[config.mk]
export PLATFORM = asap7
export DESIGN_NAME = mc_ctrl_seq
export DESIGN_NICKNAME = d
export VERILOG_FILES = /design/src/rtl/mc_ctrl_pkg.sv /design/src/rtl/mc_ctrl_decode.sv /design/src/rtl/mc_ctrl_seq.sv
export SDC_FILE = /design/constraint.sdc
export NUM_CORES = 1
export LEC_CHECK = 0
export BUFFER_PORTS_ARGS = -buffer_cell BUFx2_ASAP7_75t_R
export CAP_MARGIN = 5
export CORE_ASPECT_RATIO = 0.6
export CORE_UTILIZATION = 29
export CORNER = TC
export DETAILED_ROUTE_END_ITERATION = 8
export GPL_ROUTABILITY_DRIVEN = 1
export PLACE_DENSITY_LB_ADDON = 0.08
export SYNTH_ARGS = -nofsm -noshare
export SYNTH_HDL_FRONTEND = slang
export SYNTH_HIERARCHICAL = 1
export SYNTH_MINIMUM_KEEP_SIZE = 0
export SYNTH_SLANG_ARGS = --single-unit
[constraint.sdc]
# times in ps, capacitances in fF
create_clock -name clk -period 650 [get_ports clk]
set_input_delay 130 -clock clk [delete_from_list [all_inputs] [get_ports clk]]
set_output_delay 130 -clock clk [all_outputs]
set_load 0.5 [all_outputs]
[src/rtl/mc_ctrl_pkg.sv]
// Shared encodings for the multi-cycle control sequencer: opcodes, FSM states,
// instruction classes and the mux-select / ALU-op codes driven downstream.
package mc_ctrl_pkg;

  localparam int OPW_D    = 4;
  localparam int ALUOPW_D = 3;

  localparam logic [3:0] OP_NOP  = 4'b0000;
  localparam logic [3:0] OP_ST   = 4'b0011;
  localparam logic [3:0] OP_ADD  = 4'b0100;
  localparam logic [3:0] OP_INC  = 4'b0101;
  localparam logic [3:0] OP_NEG  = 4'b0110;
  localparam logic [3:0] OP_SUB  = 4'b0111;
  localparam logic [3:0] OP_J    = 4'b1000;
  localparam logic [3:0] OP_BRZ  = 4'b1001;
  localparam logic [3:0] OP_JM   = 4'b1010;
  localparam logic [3:0] OP_BRN  = 4'b1011;
  localparam logic [3:0] OP_LD   = 4'b1110;
  localparam logic [3:0] OP_SVPC = 4'b1111;

  typedef enum logic [2:0] {
    ST_IF  = 3'd0,
    ST_ID  = 3'd1,
    ST_EX  = 3'd2,
    ST_MEM = 3'd3,
    ST_WB  = 3'd4
  } state_t;

  typedef enum logic [3:0] {
    CL_NOP   = 4'd0,
    CL_ALU   = 4'd1,
    CL_LOAD  = 4'd2,
    CL_STORE = 4'd3,
    CL_JUMP  = 4'd4,
    CL_BRZ   = 4'd5,
    CL_BRN   = 4'd6,
    CL_JM    = 4'd7,
    CL_SVPC  = 4'd8
  } iclass_t;

  localparam logic [1:0] PC_INC  = 2'b00;
  localparam logic [1:0] PC_RS   = 2'b01;
  localparam logic [1:0] PC_DMEM = 2'b10;
  localparam logic [1:0] PC_HOLD = 2'b11;

  localparam logic [1:0] WB_ALU   = 2'b00;
  localparam logic [1:0] WB_DMEM  = 2'b01;
  localparam logic [1:0] WB_PCIMM = 2'b10;
  localparam logic [1:0] WB_ZERO  = 2'b11;

  localparam logic [2:0] ALU_PASS = 3'b000;
  localparam logic [2:0] ALU_ADD  = 3'b001;
  localparam logic [2:0] ALU_INC  = 3'b010;
  localparam logic [2:0] ALU_NEG  = 3'b011;
  localparam logic [2:0] ALU_SUB  = 3'b100;

endpackage

[src/rtl/mc_ctrl_decode.sv]
// Combinational opcode classifier; undefined opcodes fall into the NOP class.
module mc_ctrl_decode
  import mc_ctrl_pkg::*;
#(
  parameter int OPW    = OPW_D,
  parameter int ALUOPW = ALUOPW_D
) (
  input  logic [OPW-1:0]    opcode,
  output iclass_t           iclass,
  output logic [ALUOPW-1:0] alu_op
);

  // opcode -> instruction class and ALU operation
  always_comb begin
    iclass = CL_NOP;
    alu_op = ALU_PASS;
    case (opcode)
      OP_ADD:  begin iclass = CL_ALU; alu_op = ALU_ADD; end
      OP_INC:  begin iclass = CL_ALU; alu_op = ALU_INC; end
      OP_NEG:  begin iclass = CL_ALU; alu_op = ALU_NEG; end
      OP_SUB:  begin iclass = CL_ALU; alu_op = ALU_SUB; end
      OP_LD:   iclass = CL_LOAD;
      OP_ST:   iclass = CL_STORE;
      OP_JM:   iclass = CL_JM;
      OP_J:    iclass = CL_JUMP;
      OP_BRZ:  iclass = CL_BRZ;
      OP_BRN:  iclass = CL_BRN;
      OP_SVPC: iclass = CL_SVPC;
      default: iclass = CL_NOP;
    endcase
  end

endmodule

[src/rtl/mc_ctrl_seq.sv]
// IF/ID/EX/MEM/WB control sequencer feeding the PC and writeback select muxes.
// Optional retire counter output enabled by defining MC_CTRL_RETIRE_CNT_EN.
module mc_ctrl_seq
  import mc_ctrl_pkg::*;
#(
  parameter int OPW    = OPW_D,
  parameter int ALUOPW = ALUOPW_D
) (
  input  logic              clk,
  input  logic              rst,
  input  logic [OPW-1:0]    opcode,
  input  logic              imem_ready,
  input  logic              dmem_ready,
  input  logic              flag_z,
  input  logic              flag_n,
  output logic              ir_we,
  output logic              pc_we,
  output logic [1:0]        pc_sel,
  output logic [1:0]        wb_sel,
  output logic              reg_we,
  output logic              dmem_re,
  output logic              dmem_we,
  output logic [ALUOPW-1:0] alu_op,
  output logic              flag_we,
  output logic              busy
`ifdef MC_CTRL_RETIRE_CNT_EN
  ,
  output logic [31:0]       retire_cnt
`endif
);

  state_t            state_r;
  state_t            state_nxt;
  logic [OPW-1:0]    op_r;
  logic [OPW-1:0]    dec_op;
  iclass_t           iclass;
  logic [ALUOPW-1:0] dec_alu_op;

  // ID still sees the live opcode; later states use the copy taken in ID
  assign dec_op = (state_r == ST_ID) ? opcode : op_r;

  mc_ctrl_decode #(.OPW(OPW), .ALUOPW(ALUOPW)) u_decode (
    .opcode (dec_op),
    .iclass (iclass),
    .alu_op (dec_alu_op)
  );

  // state register and opcode latch
  always_ff @(posedge clk) begin
    if (rst) begin
      state_r <= ST_IF;
      op_r    <= {OPW{1'b0}};
    end else begin
      state_r <= state_nxt;
      if (state_r == ST_ID) op_r <= opcode;
    end
  end

  // next-state selection
  always_comb begin
    state_nxt = state_r;
    case (state_r)
      ST_IF:  state_nxt = imem_ready ? ST_ID : ST_IF;
      ST_ID: begin
        if (dec_op == OP_NOP)       state_nxt = ST_IF;
        else if (dec_op == OP_SVPC) state_nxt = ST_WB;
        else                        state_nxt = ST_EX;
      end
      ST_EX: begin
        case (iclass)
          CL_ALU:                     state_nxt = ST_WB;
          CL_LOAD, CL_STORE, CL_JM:   state_nxt = ST_MEM;
          default:                    state_nxt = ST_IF;
        endcase
      end
      ST_MEM: begin
        if (!dmem_ready)             state_nxt = ST_MEM;
        else if (iclass == CL_LOAD)  state_nxt = ST_WB;
        else                         state_nxt = ST_IF;
      end
      ST_WB:   state_nxt = ST_IF;
      default: state_nxt = ST_IF;
    endcase
  end

  // Moore output decode; rst forces the idle vector so an aborted instruction writes nothing
  always_comb begin
    ir_we   = 1'b0;
    pc_we   = 1'b0;
    pc_sel  = PC_HOLD;
    wb_sel  = WB_ALU;
    reg_we  = 1'b0;
    dmem_re = 1'b0;
    dmem_we = 1'b0;
    alu_op  = ALU_PASS;
    flag_we = 1'b0;
    busy    = 1'b0;
    if (rst) begin
      busy = 1'b0;
    end else begin
      busy = (state_r != ST_IF);
      case (state_r)
        ST_IF: begin
          ir_we  = imem_ready;
          pc_we  = imem_ready;
          pc_sel = imem_ready ? PC_INC : PC_HOLD;
        end
        ST_ID: busy = 1'b1;
        ST_EX: begin
          case (iclass)
            CL_ALU:  begin alu_op = dec_alu_op; flag_we = 1'b1; end
            CL_JUMP: begin pc_we = 1'b1;   pc_sel = PC_RS; end
            CL_BRZ:  begin pc_we = flag_z; pc_sel = PC_RS; end
            CL_BRN:  begin pc_we = flag_n; pc_sel = PC_RS; end
            default: alu_op = ALU_PASS;
          endcase
        end
        ST_MEM: begin
          case (iclass)
            CL_LOAD:  dmem_re = 1'b1;
            CL_STORE: dmem_we = 1'b1;
            CL_JM: begin
              dmem_re = 1'b1;
              pc_we   = dmem_ready;
              pc_sel  = dmem_ready ? PC_DMEM : PC_HOLD;
            end
            default: dmem_re = 1'b0;
          endcase
        end
        ST_WB: begin
          reg_we = 1'b1;
          case (iclass)
            CL_LOAD: wb_sel = WB_DMEM;
            CL_SVPC: wb_sel = WB_PCIMM;
            default: wb_sel = WB_ALU;
          endcase
        end
        default: busy = 1'b0;
      endcase
    end
  end

`ifdef MC_CTRL_RETIRE_CNT_EN
  // count instructions on their final cycle; IF stalls never qualify
  always_ff @(posedge clk) begin
    if (rst) begin
      retire_cnt <= 32'd0;
    end else if ((state_r != ST_IF) && (state_nxt == ST_IF)) begin
      retire_cnt <= retire_cnt + 32'd1;
    end
  end
`endif

endmodule

* Yosys cells after proc, flatten, opt, wreduce, memory -nomap -nowiden
Cells that the tools add are included.
** Storage, ports and cells
- Flip-flop bits (word level) :: 7
- Bits of input ports :: 10
** Cells by class
- Equal/unequal tests :: 23
- Muxes and demuxes :: 41
- Reductions and logical operators :: 8
** Operators by type and width (count)
- equality test 4 x 3 -> 1 bit (second input constant) :: 8
- case mux 4 bit (8 select lines) :: 1
- equality test 4 bit (second input constant) :: 7
- case mux 3 bit (4 select lines) :: 2
- 2-to-1 mux 3 bit :: 7
- 2-to-1 mux 1 bit :: 19
- equality test 4 x 2 -> 1 bit (second input constant) :: 3
- 2-to-1 mux 2 bit :: 5
- OR reduction 4 bit :: 2
- equality test 3 x 2 -> 1 bit (second input constant) :: 2
- case mux 1 bit (3 select lines) :: 2
- case mux 2 bit (3 select lines) :: 1
- case mux 3 bit (2 select lines) :: 1
- OR reduction 3 bit :: 2
- equality test 4 x 1 -> 1 bit (second input constant) :: 1
- logical NOT 4 bit :: 1
- 2-to-1 mux 4 bit :: 1
- case mux 2 bit (2 select lines) :: 1
- equality test 3 x 1 -> 1 bit (second input constant) :: 1
- equality test 3 bit (second input constant) :: 1
- logical NOT 3 bit :: 1
- nonzero test 3 bit :: 1
- case mux 1 bit (2 select lines) :: 1
- OR reduction 2 bit :: 1

* Depth between registers and ports, before layout
Gate-level depths: netlist (run 1).
- Depth in word-level cells :: 10
- Mapped depth :: 14

* Hierarchy
The synthesis (run 1) kept the hierarchy.
** By module, submodules not included
- mc_ctrl_seq :: instances 1, cells each 82, area an instance 8.923 sq um, seq. area each 2.041 sq um
- mc_ctrl_decode :: instances 1, cells each 15, area an instance 1.516 sq um, seq. area each 0.000 sq um

* Least setup slack after synthesis (run 1)
No wires, ideal clock.
- Kind :: register to output
- Start point :: register state_r[2]
- End point :: output alu_op[0]
- Data arrival time :: 376.1 ps
- Slack :: 143.9 ps
- Cell stages (with the launch flop) :: 13
- Path through :: DFFHQNx1 AND3x4 BUFx6f AND2x2 OR2x2 BUFx6f OR2x2 OA211x2 INVx1 AND3x1 AND4x1 BUFx3 AND2x2
** Between the ends
- Word-level cells in the longest chain between the ends :: 9
** Ends and longest elaborated chain
- from (decl) :: line mc_ctrl_seq.sv:32 : state_t state_r;
- from (signal assigned) :: line mc_ctrl_seq.sv:54 : state_r <= state_nxt;
- equality test 3 x 1 -> 1 bit (*) :: line mc_ctrl_seq.sv:40 : assign dec_op = (state_r == ST_ID) ? opcode : op_r;
- 2-to-1 mux 4 bit (*)
- via dec_op[3] :: line mc_ctrl_seq.sv:35 : logic [OPW-1:0] dec_op;
- equality test 4 x 3 -> 1 bit :: line mc_ctrl_decode.sv:17 : case (opcode)
- OR reduction 4 bit (no source line)
- case mux 4 bit (8 select lines) (*) :: line mc_ctrl_decode.sv:17
- via iclass[1] :: line mc_ctrl_seq.sv:36 : iclass_t iclass;
- equality test 4 x 1 -> 1 bit (*) :: line mc_ctrl_seq.sv:110 : case (iclass)
- 2-to-1 mux 3 bit (*) :: line mc_ctrl_seq.sv:110
- 2-to-1 mux 3 bit (*) :: line mc_ctrl_seq.sv:102 : case (state_r)
- 2-to-1 mux 3 bit (*) :: line mc_ctrl_seq.sv:98 : if (rst) begin
- to (decl) :: line mc_ctrl_seq.sv:23 : output logic [ALUOPW-1:0] alu_op,
Mark *: on every way through the listed nets, which the timed path passes. The rest lies on a longest branch.

* Final worst setup path (run 1)
Ends and elaborated chain as after synthesis.

==> run metrics, run 1 <==
crit end category=output pin; yosys synthesis warning count=33; share of flip-flops with an asynchronous set or reset=0%; share of cells above drive strength 1=54.2%; number of hold buffers added after CTS=0; RSZ-0062 raised after global routing=false; type of the worst min-delay path=reg -> reg; Max VDD drop=0.690 mV; Post-CTS Setup Bufs=0; largest net degree at the start of global routing=11; Initial Util=31.5%; Non-Filler Instances=152; Reg area=2.04 um2; Layout fillers=197; Slew headroom=77.5%; RR Startpoint=state_r[2]; ranking of synthesized cells by area=DFFHQNx1 20%, AND2x2 12%, OA21x2 7.8%, AND3x1 6.7%, OA211x2 5.6%; crit start category=flip-flop; crit path DAT=436 ps; CTS tree=built; sequential area share after synthesis=19.6%; final hold vios=0; post-route cell area=12.8 um2; via density per instance=5.86; WL M3=90 um; area of the multi-input gates=7.19 um2; Buffers on Ports=23; Die ar.=64.8 um2; DRT antenna net count=0; fmax=1.77 GHz; die width=9.75 um; Wirelength per Cell=1.45 um; Pleak=12.3 nW; ANT cells=0; Total GRT Usage=4.37%; fin crit period=566 ps; WL final=220 um; clock sinks=7; Synth Register Bits=7; Post-Place Cell Area=12.5 um2; synth cell count leaders=14 x AND2x2, 13 x INVx1, 8 x AND3x1, 8 x OA21x2, 7 x DFFHQNx1; post-cts sizing count=0; number of core rows=16; # IOs=24; power density over the cells=3130 nW/um2; M3 Track Usage GR=7.69%; Slew @ Worst Pin=71.9 ps; P&R area growth vs syn=22.8%; synthesized cell area=10.4 um2; first-pass detailed-route iteration total=2; worst-skew pair later-pin latency=37 ps; Synth Flop Type=DFFHQNx1; Placed Cells=148; setup TNS=0 ps; Avg Cell Area, Syn=0.108 um2; wire length on M2=101 um; M2 Track Usage GR=9.77%; cts bufs inserted=3; Final setup violation count=0; max-cap viol count=0; Core ar.=33.1 um2; outcome=finished clean; hold path start=op_r[0]; critical path type=reg -> out; Pins Over Slew Limit=0; Worst Setup SP=state_r[2]; most numerous cell in the Yosys netlist=AND2x2; share of the synthesized area in the top cell type=19.6%; Max H-tree Level=1; Iter 0 DRT Violations=15; Cell variety after synth=25; Detail Placement HPWL=187 um; Mapped Cells=97; first-pass GRT wire length=361 um; Tcrit/Tclk final=87.1%; total number of vias=890; Req. time, crit path=520 ps; grt ovf=0; largest area contributor in the netlist=DFFHQNx1; Longest Clk Path Bufs=2; vias in the first global route=903; Die Ht=6.65 um; global placement routability congestion=0.490; Worst-path clk slew=16 ps; clock root buffer=BUFx2; reg2reg setup slack=274 ps; Net Count, Synth=107; M4 WL post-DR=10 um; DRC Markers=0; grt peak-use layer=M2; Fin Clk Skew=2.56 ps; crit path max fanout=10; Final nets=131; M4 usage=1.73%
[logic make-up after synthesis]
group           count (synthesis)  synth area share, %
flops                           7                 19.6
compound gates                 23                 23.5
simple gates                   46                 42.2
xor+xnor                        2                 3.21
buf+inv                        19                 11.6
[critical path, stage by stage (launching register included)]
cell	delay [ps]
DFFHQNx1	76
AND3x4	51
AND2x2	25
OR2x2	33
OR2x2	27
OA211x2	42
INVx1	24
AND3x1	32
AND4x1	41
AND2x2	26
BUFx2	17
[metrics by stage]
step	setup slack [ps]	hold slack (ps)	utilization, %	power, W
detailed placement	105	68.1	37.8	0.0000296
finish	84.1	66.5	38.7	0.0000401
global placement	109	66.3	37.8	0.0000297
CTS	83.4	66.8	38.7	0.0000403
floorplan	144	64.7	-	0.0000275
global route	68.8	68.7	38.7	0.0000417
[path summary, 6_finish.rpt]
check	to	cells past startpoint
setup / recovery	alu_op[0]	10
hold reg to reg	op_r[0]	2
hold / removal	op_r[0]	2
setup reg to reg	state_r[2]	10
[final cells by class]
class / instances / area share [%]
Clock buffer: 4 / 2.28
Multi-Input combinational cell: 71 / 56.1
Inverter: 15 / 5.35
Timing Repair Buffer: 23 / 13.1
Tap cell: 32 / 7.28
Sequential cell: 7 / 15.9
[report_power, final]
group	internal, W	switching [W]	total (W)
clock	0.00000619	0.00000477	0.0000110
combinational	0.00000718	0.00000751	0.0000147
sequential	0.0000137	0.000000710	0.0000145
[state kept, by name, indices dropped and copies added, names as in the netlist]
name	cells
op_r	4
state_r	3
[cell usage in the layout (no fill, tap or decap), drive strengths merged]
cell type  instances
AND2              14
AND3              10
AND4               4
AND5               3
AO21               4
AO32               3
AOI21              1
BUF               27
DFFHQN             7
INV               15
NAND2              3
NOR2               5
NOR3               1
OA21               8
OA211              5
OAI21              2
OR2                5
OR4                1
XNOR2              2
[per-layer routing]
| metal | share of wire [%] | up-vias |
|---|---|---|
| M1 | - | 379 |
| M2 | 46 | 454 |
| M3 | 41 | 35 |
| M4 | 4.5 | 22 |
| M5 | 8.2 | 0 |
| M6 | 0 | 0 |
| M7 | 0 | - |
(Power assumes the default switching activity.)
==> inputs of run 2 (changes only) <==
--- a/config.mk
+++ b/config.mk
@@ -5,12 +5,12 @@
 export SDC_FILE = /design/constraint.sdc
 export NUM_CORES = 1
 export LEC_CHECK = 0
-export BUFFER_PORTS_ARGS = -buffer_cell BUFx2_ASAP7_75t_R
 export CAP_MARGIN = 5
 export CORE_ASPECT_RATIO = 0.6
 export CORE_UTILIZATION = 29
 export CORNER = TC
 export DETAILED_ROUTE_END_ITERATION = 8
+export DONT_BUFFER_PORTS = 1
 export GPL_ROUTABILITY_DRIVEN = 1
 export PLACE_DENSITY_LB_ADDON = 0.08
 export SYNTH_ARGS = -nofsm -noshare
==> run metrics, run 2 (synthesized netlist as in run 1, its figures left out) <==
type of the worst min-delay path=reg -> reg; clock sinks=7 (unchanged); max FFs per register=4 (unchanged); Detail Placement HPWL=177 um (-5.1%); Final setup violation count=0 (unchanged); Max VDD drop=0.593 mV (-14%); DRC Markers=0 (unchanged); vias in the first global route=751 (-17%); max-cap viol count=0 (unchanged); grt ovf=0 (unchanged); ANT cells=0 (unchanged); Top reg by flops=op_r; hold path start=op_r[0]; crit end category=output pin; fin crit period=549 ps (-17.1 ps); CTS tree=built; number of hold buffers added after CTS=0 (unchanged); first-pass GRT wire length=331 um (-8.3%); global placement routability congestion=0.483 (-1.4%); Tot Pwr=0.0000381 W (-4.9%); worst-skew pair later-pin latency=37 ps (about the same); Die ar.=64.8 um2 (unchanged); Post-CTS Setup Bufs=0 (unchanged); Critical Path Max Stage Delay=76 ps (about the same); share of cells above drive strength 1=43.3% (-11 points); crit path max fanout=10 (unchanged); die width=9.75 um (unchanged); # IOs=24 (unchanged); crit-path leading delay family=simple AND/OR/NAND/NOR gates; DRT antenna net count=0 (unchanged); RR Startpoint=state_r[0]; first-pass detailed-route iteration total=2 (unchanged); final hold vios=0 (unchanged); largest registers=op_r (4), state_r (3); number of core rows=16 (unchanged); Final nets=108 (-18%); Slew @ Worst Pin=70.5 ps (-1.35 ps); cell-by-cell trace of the critical path=AND3x4 -> AND2x2 -> OR2x2 -> OR2x2 -> OA211x2 -> INVx1 -> AND3x1 -> AND4x1 -> AND2x2; Core ar.=33.1 um2 (unchanged); Longest Clk Path Bufs=2 (unchanged); fmax=1.82 GHz (+3.1%); Worst Setup SP=state_r[2]; Pleak=9.97 nW (-19%); power density over the cells=3420 nW/um2 (+9.4%); commonest non-fill, non-tap cell in the layout=AND2x2; Pins Over Slew Limit=0 (unchanged); Tcrit/Tclk final=84.4% (-2.6 points); outcome=finished clean; Bufs and invs on worst path=1 (-1); most frequent cells in the layout=14 x AND2x2, 13 x INVx1, 8 x AND3x1, 8 x OA21x2, 7 x DFFHQNx1; Req. time, crit path=520 ps (about the same); Iter 0 DRT Violations=8 (-7); Total GRT Usage=4.10% (-0.27 points); Worst-path clk slew=16 ps (about the same); crit path DAT=419 ps (-17 ps); Wirelength per Cell=1.64 um (+14%); RSZ-0062 raised after global routing=false; Die Ht=6.65 um (unchanged); Slowest cell on crit path=DFFHQNx1; setup TNS=0 ps (unchanged); largest net degree at the start of global routing=11 (unchanged); total number of vias=810 (-9.0%); Buffers on Ports=0 (-100%); clock root buffer=BUFx2; post-cts sizing count=0 (unchanged); Slew headroom=78.0% (+0.42 points); Max H-tree Level=1 (unchanged); Fin Clk Skew=1.99 ps (-0.563 ps); cts bufs inserted=3 (unchanged); Initial Util=31.5% (unchanged); crit start category=flip-flop; critical path type=reg -> out; P&R area growth vs syn=6.71%; via density per instance=6.28 (+7.2%); WL final=212 um (-3.6%)
[run 2: final cells by class]
cell class	count	area (um2)
inverter	15	0.685
multi-input combinational	71	7.19
sequential	7	2.04
tap	32	0.933
clock buffer	4	0.292
fill	181	22.0
[run 2: worst register-to-register path, stage delays in order (launching register included)]
cell      delay (ps)
DFFHQNx1          80
INVx2             14
AND3x4            33
OR2x2             32
NAND2x1           30
XNOR2x1           36
OAI21x1           13
OA21x2            24
INVx1             22
AND3x1            35
AO32x1            27
OA21x2            22
[run 2: where the power goes]
part	switching [W]	internal (W)	leakage, nW
logic	0.00000665	0.00000593	8.14
clock network	0.00000493	0.00000619	0.273
registers	0.000000704	0.0000137	1.55
total	0.0000123	0.0000259	9.97
[run 2: metrics by stage]
step	utilization (%)	cell area [um2]	setup slack, ps	cells	hold WS [ps]
after global routing	33.6	11.1	85.6	129	68.9
after floorplan	-	10.4	144	97	64.7
after global placement	32.7	10.8	143	125	66.0
after detailed placement	32.7	10.8	144	125	66.9
final	33.6	11.1	101	129	66.0
after CTS	33.6	11.1	99.5	129	66.6
[run 2: worst paths after layout]
check,to,slack (ps),depth (start not counted)
worst max register to register,state_r[2],273,11
worst max-delay path,alu_op[2],101,9
worst min register to register,op_r[0],66,2
worst min-delay path,op_r[0],66,2
[run 2: per-layer routing]
layer	GRT usage [%]	share of wire, %	wire length, um
M6	0	0	0
M2	8.58	41	87
M4	2.04	7.1	15
M3	7.33	41	87
M5	2.31	9.9	21
M7	0	0	0
==> inputs of run 3 (changes only) <==
--- a/config.mk
+++ b/config.mk
@@ -5,6 +5,7 @@
 export SDC_FILE = /design/constraint.sdc
 export NUM_CORES = 1
 export LEC_CHECK = 0
+export ABC_AREA = 1
 export CAP_MARGIN = 5
 export CORE_ASPECT_RATIO = 0.6
 export CORE_UTILIZATION = 29
==> constraint.sdc (replaced) <==
# times in ps, capacitances in fF
create_clock -name clk -period 460 [get_ports clk]
set_input_delay 92 -clock clk [delete_from_list [all_inputs] [get_ports clk]]
set_output_delay 92 -clock clk [all_outputs]
set_load 0.5 [all_outputs]
==> run metrics, run 3 <==
Worst Hold Depth=1 (-1); Total GRT Usage=4.77% (+0.67 points); DRC Markers=0 (unchanged); first-pass detailed-route iteration total=2 (unchanged); via density per instance=5.99 (-4.6%); cell-by-cell trace of the critical path=BUFx6f -> INVx8 -> NAND3x2 -> OAI21x1 -> INVx2 -> AND2x2 -> AND3x4 -> INVx2 -> AND4x1 -> AND4x1 -> NOR2x2 -> OAI21x1; cts bufs inserted=3 (unchanged); total number of vias=940 (+16%); Worst R2R End=state_r[2]; Avg Cell Area, Syn=0.114 um2 (+5.8%); P&R area growth vs syn=25.5%; CTS tree=built; Die Ht=6.88 um (+3.5%); crit path max fanout=6 (-4); Detail Placement HPWL=203 um (+15%); reg2reg setup slack=126 ps (-147 ps); worst-skew pair later-pin latency=38 ps (about the same); # IOs=24 (unchanged); sequential area share after synthesis=17.7% (-1.8 points); Final WS setup=14.8 ps (-86.3 ps); commonest non-fill, non-tap cell in the layout=BUFx3; Tcrit/Tclk final=96.8%; type of the worst min-delay path=in -> reg; share of cells above drive strength 1=46.3% (+3.0 points); share of flip-flops with an asynchronous set or reset=0% (unchanged); most frequent cells in the layout=18 x BUFx3, 11 x INVx1, 10 x OAI21x1, 10 x NOR2x1, 9 x AND2x2; outcome=finished clean; clock sinks=7 (unchanged); crit path DAT=353 ps (-66 ps); Worst-path clk slew=16 ps (about the same); Fin Clk Skew=1.97 ps (-0.0225 ps); Cell variety after synth=30 (+20%); Synth Flop Type=DFFHQNx1; ranking of synthesized cells by area=DFFHQNx1 18%, OAI21x1 10%, NOR2x1 7.6%, AND2x2 6.8%, AND3x1 6.1%; Mapped Cells=101 (+4.1%); Net Count, Synth=111 (+3.7%); fin crit period=445 ps; final hold vios=0 (unchanged); vias in the first global route=842 (+12%); clock root buffer=BUFx2; Critical Path Max Stage Delay=53 ps (-23 ps); crit end category=output pin; Max H-tree Level=1 (unchanged); synth cell count leaders=16 x INVx1, 10 x NOR2x1, 10 x OAI21x1; Initial Util=30.9% (-0.57 points); hold path start=rst; Longest Clk Path Bufs=2 (unchanged); critical path type=reg -> out; Synth Register Bits=7 (unchanged); Max VDD drop=0.885 mV (+49%); crit start category=flip-flop; synthesized cell area=11.5 um2 (+10%); largest registers=op_r (4), state_r (3); final core occ=38.8% (+5.2 points); largest area contributor in the netlist=DFFHQNx1; RSZ-0062 raised after global routing=true; first-pass GRT wire length=409 um (+24%); Final nets=134 (+24%); Top reg by flops=op_r; DP Worst Slack=11.6 ps (-132 ps); yosys synthesis warning count=33 (unchanged); Final setup violation count=0 (unchanged); Slew @ Worst Pin=48.3 ps (-22.2 ps); largest net degree at the start of global routing=10 (-1); Pleak=13.3 nW (+34%); WHS Endpoint=op_r[1]; grt ovf=0 (unchanged); fmax=2.25 GHz; max FFs per register=4 (unchanged); ANT cells=0 (unchanged); die width=10.1 um (+4.0%); Slew headroom=84.9% (+6.9 points); Wirelength per Cell=1.61 um (-2.3%); Core ar.=37.2 um2 (+12%); power density over the cells=5860 nW/um2 (+71%); Pins Over Slew Limit=0 (unchanged); share of the synthesized area in the top cell type=17.7% (-1.8 points); Slowest cell on crit path=DFFHQNx1; Tot Pwr=0.0000846 W (+120%); Buffers on Ports=0 (unchanged); Die ar.=69.7 um2 (+7.6%); number of core rows=17 (+1); most numerous cell in the Yosys netlist=INVx1; post-route cell area=14.4 um2 (+30%); Post-Place Cell Area=12.3 um2 (+14%); max-cap viol count=0 (unchanged); WL final=252 um (+19%); global placement routability congestion=0.492 (+2.0%); R2R depth=13 (+2); RR Startpoint=state_r[0]; Req. time, crit path=368 ps (-152 ps); Iter 0 DRT Violations=23 (+15); DRT antenna net count=0 (unchanged)
-- run 3: repair_timing --
item,in CTS,in global routing
setup buffers,1,17
endpoints found under the setup margin,9,7
hold buffers,0,0
pin swaps,1,9
gates resized for setup,6,2
cloned,0,0
-- run 3: cells by family (layout without fill, tap and decap cells) --
logic type	Yosys count	after routing	share of synthesized area, %
buffers and inverters	21	43	12.0
AO/OA/AOI/OAI	23	23	23.8
flip-flops	7	7	17.7
XOR/XNOR	1	1	1.52
AND/OR/NAND/NOR	49	49	44.9
-- run 3: per-stage QoR --
stage | cells | setup TNS, ps | hold slack (ps)
finish | 157 | 0 | 48.2
global route | 157 | -6.03 | 46.8
CTS | 140 | -7.41 | 48.1
detailed placement | 135 | 0 | 67.5
global placement | 135 | 0 | 68.5
floorplan | 101 | 0 | 64.8
-- run 3: worst max path at each step --
stage               startpoint     to  slack, ps
floorplan           state_r[1]  pc_we         36
global placement    state_r[1]  pc_we         11
detailed placement  state_r[1]  pc_we         12
CTS                 state_r[0]  pc_we         -7
global route        state_r[0]  pc_we         -2
finish              state_r[0]  pc_we         15
-- run 3: final cells by class --
class | count | area [um2]
repair buffers | 20 | 1.87
inverters | 19 | 1.08
fillers | 203 | 22.7
well taps | 34 | 0.991
multi-input cells | 73 | 8.14
clock buffers | 4 | 0.292
flip-flops and latches | 7 | 2.07
-- run 3: critical path, delay by kind of cell, from the launching register on --
| kind | cells | cell delay, ps |
|---|---|---|
| buffers and inverters | 4 | 64 |
| AO/OA/AOI/OAI | 2 | 36 |
| AND/OR/NAND/NOR | 6 | 159 |
| flip-flops | 1 | 53 |
-- run 3: power breakdown --
part | switching (W) | internal [W]
sequential | 0.00000115 | 0.0000204
clock | 0.00000704 | 0.00000875
combinational | 0.0000262 | 0.0000211
-- run 3: layer usage --
layer / vias to the layer above / global-route usage [%] / wire [um]
M5: 0 / 2.07 / 15
M7: - / 0 / 0
M4: 19 / 2.85 / 24
M6: 0 / 0 / 0
M3: 49 / 6.79 / 95
M1: 377 / - / -
M2: 495 / 12.1 / 117
